===== config.mk =====
export PLATFORM = asap7
export DESIGN_NAME = sdram_mem_tester_flat
export DESIGN_NICKNAME = d
export VERILOG_FILES = /design/src/rtl/sdram_mem_tester_pkg.sv /design/src/rtl/sdram_mem_tester_if.sv /design/src/rtl/sdram_tst_pattern_gen.sv /design/src/rtl/sdram_mem_tester.sv /design/src/flat_wrapper.sv
export SDC_FILE = /design/constraint.sdc
export NUM_CORES = 1
export LEC_CHECK = 0
export BUFFER_PORTS_ARGS = -buffer_cell BUFx2_ASAP7_75t_R
export CAP_MARGIN = 20
export CELL_PAD_IN_SITES_DETAIL_PLACEMENT = 1
export CELL_PAD_IN_SITES_GLOBAL_PLACEMENT = 2
export CORE_ASPECT_RATIO = 1.25
export CORE_MARGIN = 1.2
export CORE_UTILIZATION = 38
export CORNER = BC
export CTS_BUF_LIST = BUFx16f_ASAP7_75t_R
export CTS_CLUSTER_SIZE = 30
export DETAILED_ROUTE_END_ITERATION = 8
export PLACE_DENSITY_LB_ADDON = 0.3
export SYNTH_ARGS = -nofsm -noshare
export SYNTH_HDL_FRONTEND = slang
export SYNTH_SLANG_ARGS = --single-unit

===== constraint.sdc =====
# times in ps, capacitances in fF
create_clock -name clk_i -period 350 [get_ports clk_i]
set_clock_uncertainty 5 [all_clocks]
set_input_delay 70 -clock clk_i [delete_from_list [all_inputs] [get_ports clk_i]]
set_output_delay 70 -clock clk_i [all_outputs]
set_load 10 [all_outputs]

===== src/rtl/sdram_mem_tester_pkg.sv =====
// Shared encodings for the SDRAM built-in self-test engine: pattern modes,
// FSM states and the LFSR polynomial used by the pseudo-random mode.
package sdram_mem_tester_pkg;

  typedef enum logic [1:0] {
    MODE_ADDR    = 2'd0,  // address as data
    MODE_LFSR    = 2'd1,  // pseudo-random
    MODE_CHECKER = 2'd2,  // 0x55../0xAA.. by address parity
    MODE_CONST   = 2'd3   // user constant
  } mode_e;

  typedef enum logic [2:0] {
    ST_IDLE,
    ST_WR_REQ,
    ST_WR_WAIT,
    ST_RD_REQ,
    ST_RD_WAIT,
    ST_DONE
  } state_e;

  // Right-shifting Galois form of the taps 32,22,2,1.
  localparam logic [31:0] LFSR_POLY = 32'h8020_0003;

  function automatic logic [31:0] lfsr_next(input logic [31:0] s);
    return (s >> 1) ^ (s[0] ? LFSR_POLY : 32'h0);
  endfunction

endpackage


===== src/rtl/sdram_mem_tester_if.sv =====
// Request/completion handshake between the self-test engine and SdramCtrl.
interface sdram_mem_tester_if #(
  parameter int ADDR_WIDTH = 23,
  parameter int DATA_WIDTH = 16
);
  logic                  rd;        // read request
  logic                  wr;        // write request
  logic [ADDR_WIDTH-1:0] addr;      // request address
  logic [DATA_WIDTH-1:0] wr_data;   // write data
  logic                  op_begun;  // controller accepted the request
  logic                  wr_done;   // write complete pulse
  logic                  rd_done;   // read data valid pulse
  logic [DATA_WIDTH-1:0] rd_data;   // read data

  modport master (output rd, wr, addr, wr_data,
                  input  op_begun, wr_done, rd_done, rd_data);
  modport slave  (input  rd, wr, addr, wr_data,
                  output op_begun, wr_done, rd_done, rd_data);
endinterface


===== src/rtl/sdram_tst_pattern_gen.sv =====
// Expected-word generator shared by the write and read phases. The LFSR is
// reseeded at the start of each phase and advanced once per completed word,
// so both phases reproduce the same sequence.
module sdram_tst_pattern_gen
  import sdram_mem_tester_pkg::*;
#(
  parameter int          ADDR_WIDTH = 23,
  parameter int          DATA_WIDTH = 16,
  parameter int          PASS_WIDTH = 8,
  parameter logic [31:0] LFSR_SEED  = 32'hACE1_2468
) (
  input  logic                  clk_i,
  input  logic                  rst_bi,
  input  mode_e                 mode_i,
  input  logic [ADDR_WIDTH-1:0] addr_i,
  input  logic                  inv_i,          // pass index bit 0
  input  logic [DATA_WIDTH-1:0] const_i,
  input  logic                  reseed_i,
  input  logic [PASS_WIDTH-1:0] reseed_pass_i,  // pass the new phase belongs to
  input  logic                  advance_i,
  output logic [DATA_WIDTH-1:0] word_o
);

  logic [31:0]           lfsr_q, lfsr_d;
  logic [DATA_WIDTH-1:0] base;

  // LFSR next state: reseed wins over advance when both land on one cycle.
  always_comb begin
    // NOTE: every variable gets a default first so no path leaves it unassigned (no latch).
    lfsr_d = lfsr_q;
    if (reseed_i)       lfsr_d = LFSR_SEED ^ 32'(reseed_pass_i);
    else if (advance_i) lfsr_d = lfsr_next(lfsr_q);
  end

  // LFSR state register.
  always_ff @(posedge clk_i) begin
    // NOTE: sequential state uses non-blocking assignments so all registers update together.
    if (!rst_bi) lfsr_q <= LFSR_SEED;
    else         lfsr_q <= lfsr_d;
  end

  // Base pattern selection before the per-pass inversion.
  always_comb begin
    base = '0;
    unique case (mode_i)
      MODE_ADDR:    base = DATA_WIDTH'(addr_i);
      MODE_LFSR:    base = lfsr_q[DATA_WIDTH-1:0];
      MODE_CHECKER: for (int i = 0; i < DATA_WIDTH; i++) base[i] = ~(i[0] ^ addr_i[0]);
      MODE_CONST:   base = const_i;
    endcase
  end

  assign word_o = base ^ {DATA_WIDTH{inv_i}};

endmodule


===== src/rtl/sdram_mem_tester.sv =====
// SDRAM built-in self-test: writes a pattern over an address range, reads it
// back and compares, for a number of passes; reports error count and the
// first mismatch. One request outstanding at a time, with a per-handshake
// watchdog and an abort that always completes an accepted operation.
module sdram_mem_tester
  import sdram_mem_tester_pkg::*;
#(
  parameter int          ADDR_WIDTH    = 23,
  parameter int          DATA_WIDTH    = 16,
  parameter int          PASS_WIDTH    = 8,
  parameter int          ERR_CNT_WIDTH = 16,
  parameter int          TIMEOUT       = 1024,
  parameter logic [31:0] LFSR_SEED     = 32'hACE1_2468
) (
  input  logic                     clk_i,
  input  logic                     rst_bi,
  input  logic                     start_i,
  input  logic                     abort_i,
  input  logic [1:0]               mode_i,
  input  logic [DATA_WIDTH-1:0]    const_i,
  input  logic [ADDR_WIDTH-1:0]    startAddr_i,
  input  logic [ADDR_WIDTH-1:0]    endAddr_i,
  input  logic [PASS_WIDTH-1:0]    passes_i,
  sdram_mem_tester_if.master       bus,
  output logic                     busy_o,
  output logic                     done_o,
  output logic                     pass_o,
  output logic                     timeout_o,
  output logic                     aborted_o,
  output logic [ERR_CNT_WIDTH-1:0] errCnt_o,
  output logic [ADDR_WIDTH-1:0]    errAddr_o,
  output logic [DATA_WIDTH-1:0]    errExp_o,
  output logic [DATA_WIDTH-1:0]    errAct_o
);

  localparam int WDW = $clog2(TIMEOUT + 1);

  state_e                   state_q, state_d;
  mode_e                    mode_q, mode_d;
  logic [DATA_WIDTH-1:0]    const_q, const_d;
  logic [ADDR_WIDTH-1:0]    start_q, start_d, end_q, end_d, addr_q, addr_d;
  logic [PASS_WIDTH-1:0]    passes_q, passes_d, pass_q, pass_d;
  logic [WDW-1:0]           wdog_q, wdog_d;
  logic [ERR_CNT_WIDTH-1:0] err_cnt_q, err_cnt_d;
  logic [ADDR_WIDTH-1:0]    err_addr_q, err_addr_d;
  logic [DATA_WIDTH-1:0]    err_exp_q, err_exp_d, err_act_q, err_act_d;
  logic                     timeout_q, timeout_d, aborted_q, aborted_d;
  logic                     abort_pend_q, abort_pend_d, empty_q, empty_d;

  logic                     reseed, advance, abort_any;
  logic [PASS_WIDTH-1:0]    reseed_pass;
  logic [DATA_WIDTH-1:0]    word;

  sdram_tst_pattern_gen #(
    .ADDR_WIDTH(ADDR_WIDTH), .DATA_WIDTH(DATA_WIDTH),
    .PASS_WIDTH(PASS_WIDTH), .LFSR_SEED(LFSR_SEED)
  ) u_pattern_gen (
    .clk_i(clk_i), .rst_bi(rst_bi), .mode_i(mode_q), .addr_i(addr_q),
    .inv_i(pass_q[0]), .const_i(const_q), .reseed_i(reseed),
    .reseed_pass_i(reseed_pass), .advance_i(advance), .word_o(word)
  );

  // Next-state, datapath and watchdog decisions.
  always_comb begin
    state_d = state_q;       mode_d = mode_q;         const_d = const_q;
    start_d = start_q;       end_d = end_q;           addr_d = addr_q;
    passes_d = passes_q;     pass_d = pass_q;         wdog_d = '0;
    err_cnt_d = err_cnt_q;   err_addr_d = err_addr_q;
    err_exp_d = err_exp_q;   err_act_d = err_act_q;
    timeout_d = timeout_q;   aborted_d = aborted_q;
    abort_pend_d = abort_pend_q; empty_d = empty_q;
    reseed = 1'b0;  reseed_pass = pass_q;  advance = 1'b0;
    abort_any = abort_i | abort_pend_q;

    case (state_q)
      ST_IDLE, ST_DONE: if (start_i) begin
        mode_d     = mode_e'(mode_i);
        const_d    = const_i;
        start_d    = startAddr_i;
        end_d      = endAddr_i;
        passes_d   = (passes_i == '0) ? PASS_WIDTH'(1) : passes_i;
        pass_d     = '0;
        addr_d     = startAddr_i;
        err_cnt_d  = '0;  err_addr_d = '0;  err_exp_d = '0;  err_act_d = '0;
        timeout_d  = 1'b0;  aborted_d = 1'b0;  abort_pend_d = 1'b0;
        empty_d    = startAddr_i > endAddr_i;
        reseed     = 1'b1;
        reseed_pass = '0;
        state_d    = (startAddr_i > endAddr_i) ? ST_DONE : ST_WR_REQ;
      end
      ST_WR_REQ, ST_RD_REQ: begin
        abort_pend_d = abort_any;
        if (bus.op_begun) begin
          state_d = (state_q == ST_WR_REQ) ? ST_WR_WAIT : ST_RD_WAIT;
        end else if (abort_any) begin
          state_d = ST_DONE;  aborted_d = 1'b1;
        end
      end
      ST_WR_WAIT: begin
        abort_pend_d = abort_any;
        if (bus.wr_done) begin
          advance = 1'b1;
          if (abort_any) begin
            state_d = ST_DONE;  aborted_d = 1'b1;
          end else if (addr_q == end_q) begin
            state_d = ST_RD_REQ;  addr_d = start_q;  reseed = 1'b1;
          end else begin
            state_d = ST_WR_REQ;  addr_d = addr_q + 1'b1;
          end
        end
      end
      ST_RD_WAIT: begin
        abort_pend_d = abort_any;
        if (bus.rd_done) begin
          advance = 1'b1;
          if (bus.rd_data != word) begin
            if (err_cnt_q == '0) begin
              err_addr_d = addr_q;  err_exp_d = word;  err_act_d = bus.rd_data;
            end
            if (err_cnt_q != '1) err_cnt_d = err_cnt_q + 1'b1;
          end
          if (abort_any) begin
            state_d = ST_DONE;  aborted_d = 1'b1;
          end else if (addr_q != end_q) begin
            state_d = ST_RD_REQ;  addr_d = addr_q + 1'b1;
          end else if (pass_q == passes_q - 1'b1) begin
            state_d = ST_DONE;
          end else begin
            state_d = ST_WR_REQ;  addr_d = start_q;  pass_d = pass_q + 1'b1;
            reseed = 1'b1;  reseed_pass = pass_q + 1'b1;
          end
        end
      end
      default: state_d = ST_IDLE;
    endcase

    // Watchdog runs only while a handshake makes no progress.
    if (busy_o && state_d == state_q) begin
      if (wdog_q == WDW'(TIMEOUT - 1)) begin
        state_d = ST_DONE;  timeout_d = 1'b1;
      end else begin
        wdog_d = wdog_q + 1'b1;
      end
    end
  end

  // State and datapath registers with synchronous reset.
  always_ff @(posedge clk_i) begin
    if (!rst_bi) begin
      state_q <= ST_IDLE;   mode_q <= MODE_ADDR;  const_q <= '0;
      start_q <= '0;        end_q <= '0;          addr_q <= '0;
      passes_q <= '0;       pass_q <= '0;         wdog_q <= '0;
      err_cnt_q <= '0;      err_addr_q <= '0;     err_exp_q <= '0;  err_act_q <= '0;
      timeout_q <= 1'b0;    aborted_q <= 1'b0;    abort_pend_q <= 1'b0;  empty_q <= 1'b0;
    end else begin
      state_q <= state_d;   mode_q <= mode_d;     const_q <= const_d;
      start_q <= start_d;   end_q <= end_d;       addr_q <= addr_d;
      passes_q <= passes_d; pass_q <= pass_d;     wdog_q <= wdog_d;
      err_cnt_q <= err_cnt_d; err_addr_q <= err_addr_d;
      err_exp_q <= err_exp_d; err_act_q <= err_act_d;
      timeout_q <= timeout_d; aborted_q <= aborted_d;
      abort_pend_q <= abort_pend_d; empty_q <= empty_d;
    end
  end

  assign bus.wr      = (state_q == ST_WR_REQ);
  assign bus.rd      = (state_q == ST_RD_REQ);
  assign bus.addr    = (bus.wr | bus.rd) ? addr_q : '0;
  assign bus.wr_data = bus.wr ? word : '0;

  assign busy_o    = (state_q == ST_WR_REQ) | (state_q == ST_WR_WAIT) |
                     (state_q == ST_RD_REQ) | (state_q == ST_RD_WAIT);
  assign done_o    = (state_q == ST_DONE);
  assign pass_o    = done_o & (err_cnt_q == '0) & ~timeout_q & ~aborted_q & ~empty_q;
  assign timeout_o = timeout_q;
  assign aborted_o = aborted_q;
  assign errCnt_o  = err_cnt_q;
  assign errAddr_o = err_addr_q;
  assign errExp_o  = err_exp_q;
  assign errAct_o  = err_act_q;

endmodule


===== src/flat_wrapper.sv =====
// flat-port wrapper written by rule: the top's interface ports become plain ports
module sdram_mem_tester_flat import sdram_mem_tester_pkg::*;
#(
  parameter int          ADDR_WIDTH    = 23,
  parameter int          DATA_WIDTH    = 16,
  parameter int          PASS_WIDTH    = 8,
  parameter int          ERR_CNT_WIDTH = 16,
  parameter int          TIMEOUT       = 1024,
  parameter logic [31:0] LFSR_SEED     = 32'hACE1_2468
)
  (clk_i, rst_bi, start_i, abort_i, mode_i, const_i, startAddr_i, endAddr_i, passes_i, busy_o, done_o, pass_o, timeout_o, aborted_o, errCnt_o, errAddr_o, errExp_o, errAct_o, bus_rd, bus_wr, bus_addr, bus_wr_data, bus_op_begun, bus_wr_done, bus_rd_done, bus_rd_data);
  sdram_mem_tester_if #(.ADDR_WIDTH(ADDR_WIDTH), .DATA_WIDTH(DATA_WIDTH)) bus_i ();
  input  logic clk_i;
  input  logic rst_bi;
  input  logic start_i;
  input  logic abort_i;
  input  logic [1:0] mode_i;
  input  logic [DATA_WIDTH-1:0] const_i;
  input  logic [ADDR_WIDTH-1:0] startAddr_i;
  input  logic [ADDR_WIDTH-1:0] endAddr_i;
  input  logic [PASS_WIDTH-1:0] passes_i;
  output logic busy_o;
  output logic done_o;
  output logic pass_o;
  output logic timeout_o;
  output logic aborted_o;
  output logic [ERR_CNT_WIDTH-1:0] errCnt_o;
  output logic [ADDR_WIDTH-1:0] errAddr_o;
  output logic [DATA_WIDTH-1:0] errExp_o;
  output logic [DATA_WIDTH-1:0] errAct_o;
  output wire logic [$bits(bus_i.rd)-1:0] bus_rd;
  output wire logic [$bits(bus_i.wr)-1:0] bus_wr;
  output wire logic [$bits(bus_i.addr)-1:0] bus_addr;
  output wire logic [$bits(bus_i.wr_data)-1:0] bus_wr_data;
  input wire logic [$bits(bus_i.op_begun)-1:0] bus_op_begun;
  input wire logic [$bits(bus_i.wr_done)-1:0] bus_wr_done;
  input wire logic [$bits(bus_i.rd_done)-1:0] bus_rd_done;
  input wire logic [$bits(bus_i.rd_data)-1:0] bus_rd_data;
  assign bus_rd = bus_i.rd;
  assign bus_wr = bus_i.wr;
  assign bus_addr = bus_i.addr;
  assign bus_wr_data = bus_i.wr_data;
  assign bus_i.op_begun = bus_op_begun;
  assign bus_i.wr_done = bus_wr_done;
  assign bus_i.rd_done = bus_rd_done;
  assign bus_i.rd_data = bus_rd_data;
  sdram_mem_tester #(.ADDR_WIDTH(ADDR_WIDTH), .DATA_WIDTH(DATA_WIDTH), .PASS_WIDTH(PASS_WIDTH), .ERR_CNT_WIDTH(ERR_CNT_WIDTH), .TIMEOUT(TIMEOUT), .LFSR_SEED(LFSR_SEED)) u_core (.clk_i(clk_i), .rst_bi(rst_bi), .start_i(start_i), .abort_i(abort_i), .mode_i(mode_i), .const_i(const_i), .startAddr_i(startAddr_i), .endAddr_i(endAddr_i), .passes_i(passes_i), .bus(bus_i), .busy_o(busy_o), .done_o(done_o), .pass_o(pass_o), .timeout_o(timeout_o), .aborted_o(aborted_o), .errCnt_o(errCnt_o), .errAddr_o(errAddr_o), .errExp_o(errExp_o), .errAct_o(errAct_o));
endmodule

==> flow_summary.toml, run 1 <==
[die]
dieArea_sq_um = 642
io-pin-count = 212
coreArea_sq_um = 519
die_y_um = 28.0
rows = 94
start_util = 0.385
dieWidth_um = 22.9

[placed_design]
placed_cell_area_sq_um = 217
portBuffers = 211
dp_hpwl_mm = 4.49
place.gp.congestion = 0.579

[worst_setup_path]
critPathCaptureType = "flip-flop"
path_delay_family = "simple AND/OR/NAND/NOR gates"
cp_num_buf_inv = 2
critical_path_peak_fanout = 48
slowest_delay_ps = 46
cpMostUsedCell = "NAND2x1"
arrival_ps = 385
r2r_slack_ps = 6
worst_setup_path_start_kind = "flip-flop"
worstSetupPathType = "flip-flop to flip-flop"
crit_chain = "BUFx24 -> NAND2x1 -> OA211x2 -> AO21x1 -> XNOR2x2 -> AO222x2 -> OR5x1 -> OR5x2 -> BUFx6f -> NAND2x1 -> AND3x2"
cp.required_ps = 390
cpMaxStageDelayCell = "DFFHQNx1"

[power]
p_leak_nw = 154
p_per_area_nw_per_um2 = 17900
vdd_drop_max_uv = 6110

[logic_synthesis]
ys_seq_area_frac = 0.327
synth-seq-cells = 224
yosys_most_used_dff = "DFFHQNx1"
synth_nets = 1727
syn-cell-area_sq_um = 200
yosysTopAreaCell = "DFFHQNx1"
yosysWarningCount = 1
netlist.area_leader.share = 0.327
async_flop_share = 0
synthDistinctLibCells = 43
netlist_top_cells_area = "DFFHQNx1 (33%), OA211x2 (8.7%), NAND2x1 (6.2%)"
avgSynthCellArea_sq_um = 0.122
synthCells = 1632

[sta]
slew_violations = 0
worst_pin_slew_ps = 138
max_freq_ghz = 2.90
grt_setup_unrepaired = "no"
setup_tns_ps = 0
setup_viol = 0
worst_slew_margin_rel = 0.569
hold_violations = 0
fin_crit_ps = 344
fin_crit_sh = 0.984

[clock_tree]
insertion_delay_ps = 56
cts_max_path_buffers = 3
cts_setup_buffers = 0
cts-root-buf = "BUFx16f"
clock-sinks = 224
htree_levels = 1
cts_tree = "done"
numCtsBuffers = 14
clkTransAtPathRegs_ps = 14

[global_routing]
grt_pass1_vias = 14500
top_usage_layer = "M2"
m2_usage = 0.246
grt_pass1_wl_mm = 8.55
grt_util_m3 = 0.215
m4_usage = 0.0220
gr-usage-all-layers = 0.104
grt_max_degree = 72
grt-ovfl-total = 0

[worst_hold_path]
hold_path.class = "input pin to flip-flop"

[route]
wl_m4_um = 410
first_pass_iters = 4
first_iter_violations = 329
viasPerCell = 7.95
route.detailed.drc = 0
wl_m2_mm = 2.38
wirelength_mm = 5.81
num_vias = 15800
ant_nets = 0
wl_per_cell_um = 2.91
wl_m3_mm = 2.83

[run]
cap_violations = 0

[final_layout]
layout.nets = 1893
antenna_cells = 0
area_growth_pct = 11.4
drive_gt1_frac = 0.431
stdcell_area_sq_um = 223

[status]
status = "finished clean"
[Yosys cell counts, types with 5 or more instances]
cell	count
AND2x2	65
AND3x1	83
AND4x1	69
AND5x1	6
AO21x1	121
AO221x1	12
AO22x1	10
AO32x1	7
AOI211x1	9
AOI21x1	14
AOI22x1	7
BUFx2	105
BUFx6f	5
DFFHQNx1	224
INVx1	194
NAND2x1	141
NAND3x1	6
NOR2x1	42
OA211x2	149
OA21x2	105
OA22x2	6
OAI21x1	19
OAI22x1	5
OR2x2	45
OR3x1	34
OR4x1	16
OR5x1	9
XNOR2x2	71
XOR2x2	26
[metrics by stage]
step	cells	utilization	setup slack, ps	hold slack (ps)	total power (W)
2_1_floorplan	1632	-	18.7	37.7	0.00292
3_3_place_gp	1970	0.418	7.65	39.0	0.00322
3_5_place_dp	1970	0.418	6.64	39.7	0.00323
4_1_cts	1994	0.429	0.362	23.8	0.00399
5_1_grt	1994	0.429	0.527	24.9	0.00409
6_report	1994	0.429	5.70	29.7	0.00398
[state kept, by name, summed over array words and instances (netlist names)]
| name | flops |
|---|---|
| u_core.errAct_o | 16 |
| u_core.abort_pend_q | 1 |
| u_core.aborted_o | 1 |
| u_core.pass_q | 8 |
| u_core.empty_q | 1 |
| u_core.timeout_o | 1 |
| u_core.mode_q | 2 |
| u_core.u_pattern_gen.lfsr_q | 32 |
| u_core.const_q | 16 |
| u_core.start_q | 23 |
| u_core.errAddr_o | 23 |
| u_core.end_q | 23 |
| u_core.passes_q | 8 |
| u_core.errExp_o | 16 |
| u_core.state_q | 3 |
| u_core.wdog_q | 11 |
| u_core.errCnt_o | 16 |
| u_core.addr_q | 23 |
[cell type report]
class | instances | area [sq um]
Fill cell | 3341 | 297
Multi-Input combinational cell | 1096 | 117
Sequential cell | 224 | 65.3
Timing Repair Buffer | 267 | 21.2
Inverter | 195 | 8.57
Tap cell | 188 | 5.48
Clock buffer | 15 | 4.81
Clock inverter | 9 | 0.554
[metal layers]
metal	up-vias	share of wire
M4	140	0.071
M2	8938	0.41
M5	0	0.031
M1	5992	-
M7	-	0
M3	776	0.49
M6	0	0
[final timing paths]
path / start / to / depth (start not counted)
worst max-delay path: u_core.mode_q[1]$_SDFFE_PN0P_ / u_core.errCnt_o[13]$_SDFFE_PN0P_ / 11
worst min-delay path: startAddr_i[12] / u_core.start_q[12]$_SDFFE_PN0P_ / 2
worst max register to register: u_core.mode_q[1]$_SDFFE_PN0P_ / u_core.errCnt_o[13]$_SDFFE_PN0P_ / 11
worst min register to register: u_core.u_pattern_gen.lfsr_q[23]$_SDFFE_PN1P_ / u_core.u_pattern_gen.lfsr_q[22]$_SDFFE_PN1P_ / 2
[cells in the final DEF (no fill, tap or decap), types with 33 or more instances in the layout]
cell / count
AND4x1: 69
OA21x2: 105
DFFHQNx1: 223
BUFx3: 47
INVx1: 194
OR2x2: 45
OR3x1: 33
XNOR2x2: 71
AO21x1: 121
NAND2x1: 140
AND2x2: 65
OA211x2: 149
BUFx2: 209
NOR2x1: 42
AND3x1: 83
[kinds of logic (layout without fill, tap and decap cells)]
logic type | Yosys count | count (layout) | synth area share
AND/OR/NAND/NOR | 521 | 521 | 0.240
AO/OA/AOI/OAI | 475 | 475 | 0.264
XOR/XNOR | 97 | 97 | 0.0778
buffers and inverters | 312 | 486 | 0.0898
adder cells (fa/ha/maj) | 3 | 3 | 0.00197
flip-flops | 224 | 224 | 0.327
[power breakdown]
group	total (W)	internal [W]	switching, W	leakage, nW
registers	0.00134	0.00121	0.000137	36.2
logic	0.00186	0.000864	0.000998	112
clock network	0.000771	0.000401	0.000370	5.22
total	0.00398	0.00247	0.00150	154
[repair_timing]
action / 4_1_cts / 5_1_grt
pin swaps: 0 / 1
resized for setup: 2 / 5
endpoints found under the hold margin: 0 / 0
hold buffers: 0 / 0
setup endpoints to repair: 10 / 30
Power figures use the tool's default switching activity.
==> run 2: changes to the inputs <==
--- a/config.mk
+++ b/config.mk
@@ -17,6 +17,7 @@
 export CTS_CLUSTER_SIZE = 30
 export DETAILED_ROUTE_END_ITERATION = 8
 export PLACE_DENSITY_LB_ADDON = 0.3
+export REMOVE_ABC_BUFFERS = 1
 export SYNTH_ARGS = -nofsm -noshare
 export SYNTH_HDL_FRONTEND = slang
 export SYNTH_SLANG_ARGS = --single-unit
==> run 2 against run 1 <==
Against the previous run:
- setup slack better by 2.4 ps
- final area is 0.88% higher
- critical endpoint is now u_core.errAddr_o[8]$_SDFFE_PN0P_
- via count hardly changed
- count of clock-buffer cells in the layout is 1 higher
- critical path depth stayed put
==> flow_summary.toml, run 2 (synthesis results as in run 1) <==
[worst_setup_path]
reg2regPathDepth = 11
cpMostUsedCell = "AO21x1"
critPathCaptureType = "flip-flop"
slowest_delay_ps = 56
path_depth = 11
worstSetupPathType = "flip-flop to flip-flop"
path_delay_family = "simple AND/OR/NAND/NOR gates"
crit_chain = "NOR2x2 -> BUFx6f -> AO21x1 -> AO21x1 -> XNOR2x2 -> XOR2x2 -> OR4x1 -> OR5x2 -> BUFx4f -> AND4x1 -> OA21x2"
cp_num_buf_inv = 2
cpMaxStageDelayCell = "DFFHQNx2"
worst_setup_path_start_kind = "flip-flop"
critical_path_peak_fanout = 18
r2r_slack_ps = 8
arrival_ps = 386
cp.required_ps = 394

[sta]
hold_violations = 0
slew_violations = 0
worst_slew_margin_rel = 0.609
setup_viol = 0
timing.hold.ws_ps = 29.6
fin_crit_sh = 0.977
fin_crit_ps = 342
max_freq_ghz = 2.92
grt_setup_unrepaired = "no"
worst_pin_slew_ps = 125

[status]
status = "finished clean"

[power]
clock_power_share = 0.197
p_leak_nw = 156
p_int_w = 0.00251
p_per_area_nw_per_um2 = 17900
comb_power_share = 0.469
vdd_drop_max_uv = 4870
swShare = 0.376
power_frac_seq = 0.334
p_switching_w = 0.00151
power_w = 0.00403

[die]
dieArea_sq_um = 642
io-pin-count = 212
die_y_um = 28.0
rows = 94
coreArea_sq_um = 519
start_util = 0.385
dieWidth_um = 22.9

[clock_tree]
cts_max_path_buffers = 3
hold_buffers = 0
insertion_delay_ps = 55
clock-sinks = 224
cts_tree = "done"
clkTransAtPathRegs_ps = 17
cts-root-buf = "BUFx16f"
numCtsBuffers = 14
htree_levels = 1

[final_layout]
drive_gt1_frac = 0.436
multi_input_area_sq_um = 117
area_growth_pct = 12.4
largest_register_ffs = 32
antenna_cells = 0
mostFrequentLayoutCell = "DFFHQNx1"
top_register = "u_core.u_pattern_gen.lfsr_q"
final_cell_mix = "DFFHQNx1 (223), BUFx2 (211), INVx1 (194), OA211x2 (149), NAND2x1 (140)"
layout.nets = 1913
seqCellArea_sq_um = 65.3
num-fill-cells = 3399

[route]
route.detailed.drc = 0
viasPerCell = 7.87
ant_nets = 0
wirelength_mm = 5.87
first_iter_violations = 336
num_vias = 15800
wl_per_cell_um = 2.92
first_pass_iters = 4

[global_routing]
gr-usage-all-layers = 0.105
grt-ovfl-total = 0
grt_pass1_wl_mm = 8.62
grt_max_degree = 51
grt_pass1_vias = 14600

[worst_hold_path]
holdPathStages = 2
hold_path.class = "input pin to flip-flop"

[placed_design]
portBuffers = 211
dp_hpwl_mm = 4.57
place.gp.congestion = 0.610

[run]
cap_violations = 0
-- run 2: repair_timing --
action                     in CTS  in global routing
pin swaps                       0                  2
gates cloned                    0                  1
setup endpoints to repair       1                 42
setup buffers                   0                  8
gates resized for setup         1                  4
-- run 2: path summary, 6_finish.rpt --
kind / from / endpoint
min reg2reg: u_core.u_pattern_gen.lfsr_q[17]$_SDFFE_PP0P_ / u_core.u_pattern_gen.lfsr_q[16]$_SDFFE_PN1P_
max reg2reg: u_core.mode_q[1]$_SDFFE_PN0P_ / u_core.errAddr_o[8]$_SDFFE_PN0P_
min: const_i[6] / u_core.const_q[6]$_SDFFE_PN0P_
max: u_core.mode_q[1]$_SDFFE_PN0P_ / u_core.errAddr_o[8]$_SDFFE_PN0P_
-- run 2: stage by stage --
step / area, sq um / utilization / setup TNS (ps) / cells / setup slack (ps)
2_1_floorplan: 190 / - / -37735 / 1515 / -256
3_3_place_gp: 218 / 0.420 / 0 / 1981 / 4.69
3_5_place_dp: 218 / 0.420 / 0 / 1981 / 1.13
4_1_cts: 224 / 0.431 / 0 / 2004 / 2.46
5_1_grt: 225 / 0.432 / 0 / 2013 / 0.399
6_report: 225 / 0.432 / 0 / 2013 / 8.06
-- run 2: area by class of cell --
cell class              count  area share
repair buffers            287       0.102
clock inverters             7     0.00188
flip-flops and latches    224       0.291
well taps                 188      0.0244
inverters                 195      0.0382
clock buffers              16      0.0228
multi-input cells        1096       0.519
-- run 2: routing by layer --
| layer | vias to the layer above | routed length [um] | track usage |
|---|---|---|---|
| M7 | - | 0 | 0 |
| M4 | 124 | 386 | 0.0220 |
| M5 | 0 | 151 | 0.0190 |
| M1 | 6031 | - | - |
| M2 | 8981 | 2330 | 0.238 |
| M3 | 701 | 3010 | 0.229 |
| M6 | 0 | 0 | 0 |
-- run 2: power by group through the flow --
| stage | Combinational (W) | Sequential [W] | Clock, W |
|---|---|---|---|
| 2_1_floorplan | 0.00150 | 0.00139 | 0 |
| 3_3_place_gp | 0.00186 | 0.00137 | 0 |
| 3_5_place_dp | 0.00187 | 0.00138 | 0 |
| 4_1_cts | 0.00188 | 0.00134 | 0.000797 |
| 5_1_grt | 0.00196 | 0.00135 | 0.000824 |
| 6_report | 0.00189 | 0.00134 | 0.000795 |
==> run 3: changes to the inputs <==
--- a/config.mk
+++ b/config.mk
@@ -16,7 +16,7 @@
 export CTS_BUF_LIST = BUFx16f_ASAP7_75t_R
 export CTS_CLUSTER_SIZE = 30
 export DETAILED_ROUTE_END_ITERATION = 8
-export PLACE_DENSITY_LB_ADDON = 0.3
+export PLACE_DENSITY = 0.9
 export REMOVE_ABC_BUFFERS = 1
 export SYNTH_ARGS = -nofsm -noshare
 export SYNTH_HDL_FRONTEND = slang
==> run 3 against run 2 <==
Against the previous run:
- first-iteration DRC count fell by 3.6%
- worst hold slack improved by 0.14 ps
- clock power fell by 5.0%
- critical path depth did not move
- final area fell by 0.56%
- highest routed layer unchanged
==> flow_summary.toml, run 3 (synthesis results as in run 1) <==
[status]
status = "finished clean"

[sta]
fin_crit_sh = 0.987
worst_slew_margin_rel = 0.0558
max_freq_ghz = 2.90
worst_pin_slew_ps = 302
setup_viol = 0
worst_slack_ps = 4.65
hold_violations = 0
fin_crit_ps = 345
slew_violations = 0
grt_setup_unrepaired = "yes"

[route]
num_vias = 15800
wl_m2_mm = 2.22
wirelength_mm = 5.62
ant_nets = 0
wl_m4_um = 448
wl_m3_mm = 2.78
first_iter_violations = 324
first_pass_iters = 4
viasPerCell = 7.88
wl_per_cell_um = 2.81
route.detailed.drc = 0
topRoutingLayerUsed = "M5"

[global_routing]
gr-usage-all-layers = 0.101
grt_pass1_wl_mm = 8.43
grt-ovfl-total = 0
grt_max_degree = 127
grt_pass1_vias = 15000

[placed_design]
portBuffers = 211
dp_hpwl_mm = 4.33
placed_cell_area_sq_um = 218
place.gp.congestion = 0.596
post-place-ws_ps = 7.34

[clock_tree]
cts_max_path_buffers = 3
insertion_delay_ps = 56
numCtsBuffers = 14
clock-sinks = 224
htree_levels = 1
cts-root-buf = "BUFx16f"
clkTransAtPathRegs_ps = 15
cts_tree = "done"

[power]
p_per_area_nw_per_um2 = 17800
clock_power_share = 0.190
vdd_drop_max_uv = 6290
power_frac_seq = 0.337
p_leak_nw = 155
swShare = 0.372
p_int_w = 0.00250
p_switching_w = 0.00148
comb_power_share = 0.473

[die]
start_util = 0.385
coreArea_sq_um = 519
dieArea_sq_um = 642
io-pin-count = 212
dieWidth_um = 22.9
rows = 94
die_y_um = 28.0

[worst_setup_path]
arrival_ps = 394
worstSetupPathType = "flip-flop to flip-flop"
cp.required_ps = 398
worst_setup_path_start_kind = "flip-flop"
critical_path_peak_fanout = 24
critPathCaptureType = "flip-flop"

[final_layout]
final_cell_mix = "DFFHQNx1 (223), BUFx2 (208), INVx1 (196), OA211x2 (149), NAND2x1 (140)"
stdcell_area_sq_um = 223
num-fill-cells = 3366
layout.nets = 1903
final_util = 0.430
top_register = "u_core.u_pattern_gen.lfsr_q"
largest_register_ffs = 32
drive_gt1_frac = 0.433
mostFrequentLayoutCell = "DFFHQNx1"
seqCellArea_sq_um = 65.3
area_growth_pct = 11.8
multi_input_area_sq_um = 117
antenna_cells = 0

[worst_hold_path]
hold_path.class = "input pin to flip-flop"

[run]
cap_violations = 0
-- run 3: cell type report --
type / instances / area share
tap: 188 / 0.0245
clock inverter: 8 / 0.00183
timing repair buffer: 277 / 0.0988
clock buffer: 15 / 0.0215
inverter: 195 / 0.0384
multi-input combinational: 1096 / 0.522
sequential: 224 / 0.292
-- run 3: final timing paths --
path                                                  endpoint                                         start  depth (start not counted)  slack, ps
setup / recovery             u_core.errAddr_o[13]$_SDFFE_PN0P_                 u_core.mode_q[1]$_SDFFE_PN0P_                         11          5
hold reg to reg   u_core.u_pattern_gen.lfsr_q[23]$_SDFFE_PN1P_  u_core.u_pattern_gen.lfsr_q[24]$_SDFFE_PP0P_                          2         39
hold / removal                 u_core.passes_q[1]$_SDFFE_PN0P_                                   passes_i[1]                          2         30
setup reg to reg             u_core.errAddr_o[13]$_SDFFE_PN0P_                 u_core.mode_q[1]$_SDFFE_PN0P_                         11          5
-- run 3: critical path, stage by stage (launching register included) --
cell      delay (ps)
DFFHQNx2          53
BUFx6f            23
NAND2x1           10
OA211x2           20
AO21x1            16
XNOR2x2           27
AO222x2           29
OR5x1             32
OR5x2             53
BUFx6f            24
AND4x1            21
OA21x2            17
-- run 3: layer usage --
metal	GRT usage	vias to the layer above
M1	-	6011
M2	0.232	8879
M3	0.214	772
M4	0.0216	126
M5	0.0241	0
M6	0	0
M7	0	-
-- run 3: timing repair --
item | CTS | global route
setup buffers | 0 | 2
hold endpoints to repair | 0 | 0
setup endpoints to repair | 12 | 11
gates cloned | 0 | 0
gates resized for setup | 3 | 3
hold buffers | 0 | 0
-- run 3: metrics by stage --
step / hold slack [ps] / TNS [ps] / power [W] / cells
final: 29.7 / 0 / 0.00399 / 2003
after global routing: 24.6 / -1.89 / 0.00409 / 2003
after CTS: 25.3 / 0 / 0.00398 / 2001
after detailed placement: 39.3 / 0 / 0.00324 / 1978
after global placement: 38.5 / 0 / 0.00322 / 1978
after floorplan: 37.7 / -37735 / 0.00289 / 1515
-- run 3: power by group through the flow --
stage,Sequential (W),Combinational [W],Clock (W)
after global routing,0.00135,0.00195,0.000786
after CTS,0.00134,0.00187,0.000759
after global placement,0.00137,0.00185,0
after floorplan,0.00139,0.00150,0
final,0.00134,0.00189,0.000755
after detailed placement,0.00137,0.00187,0
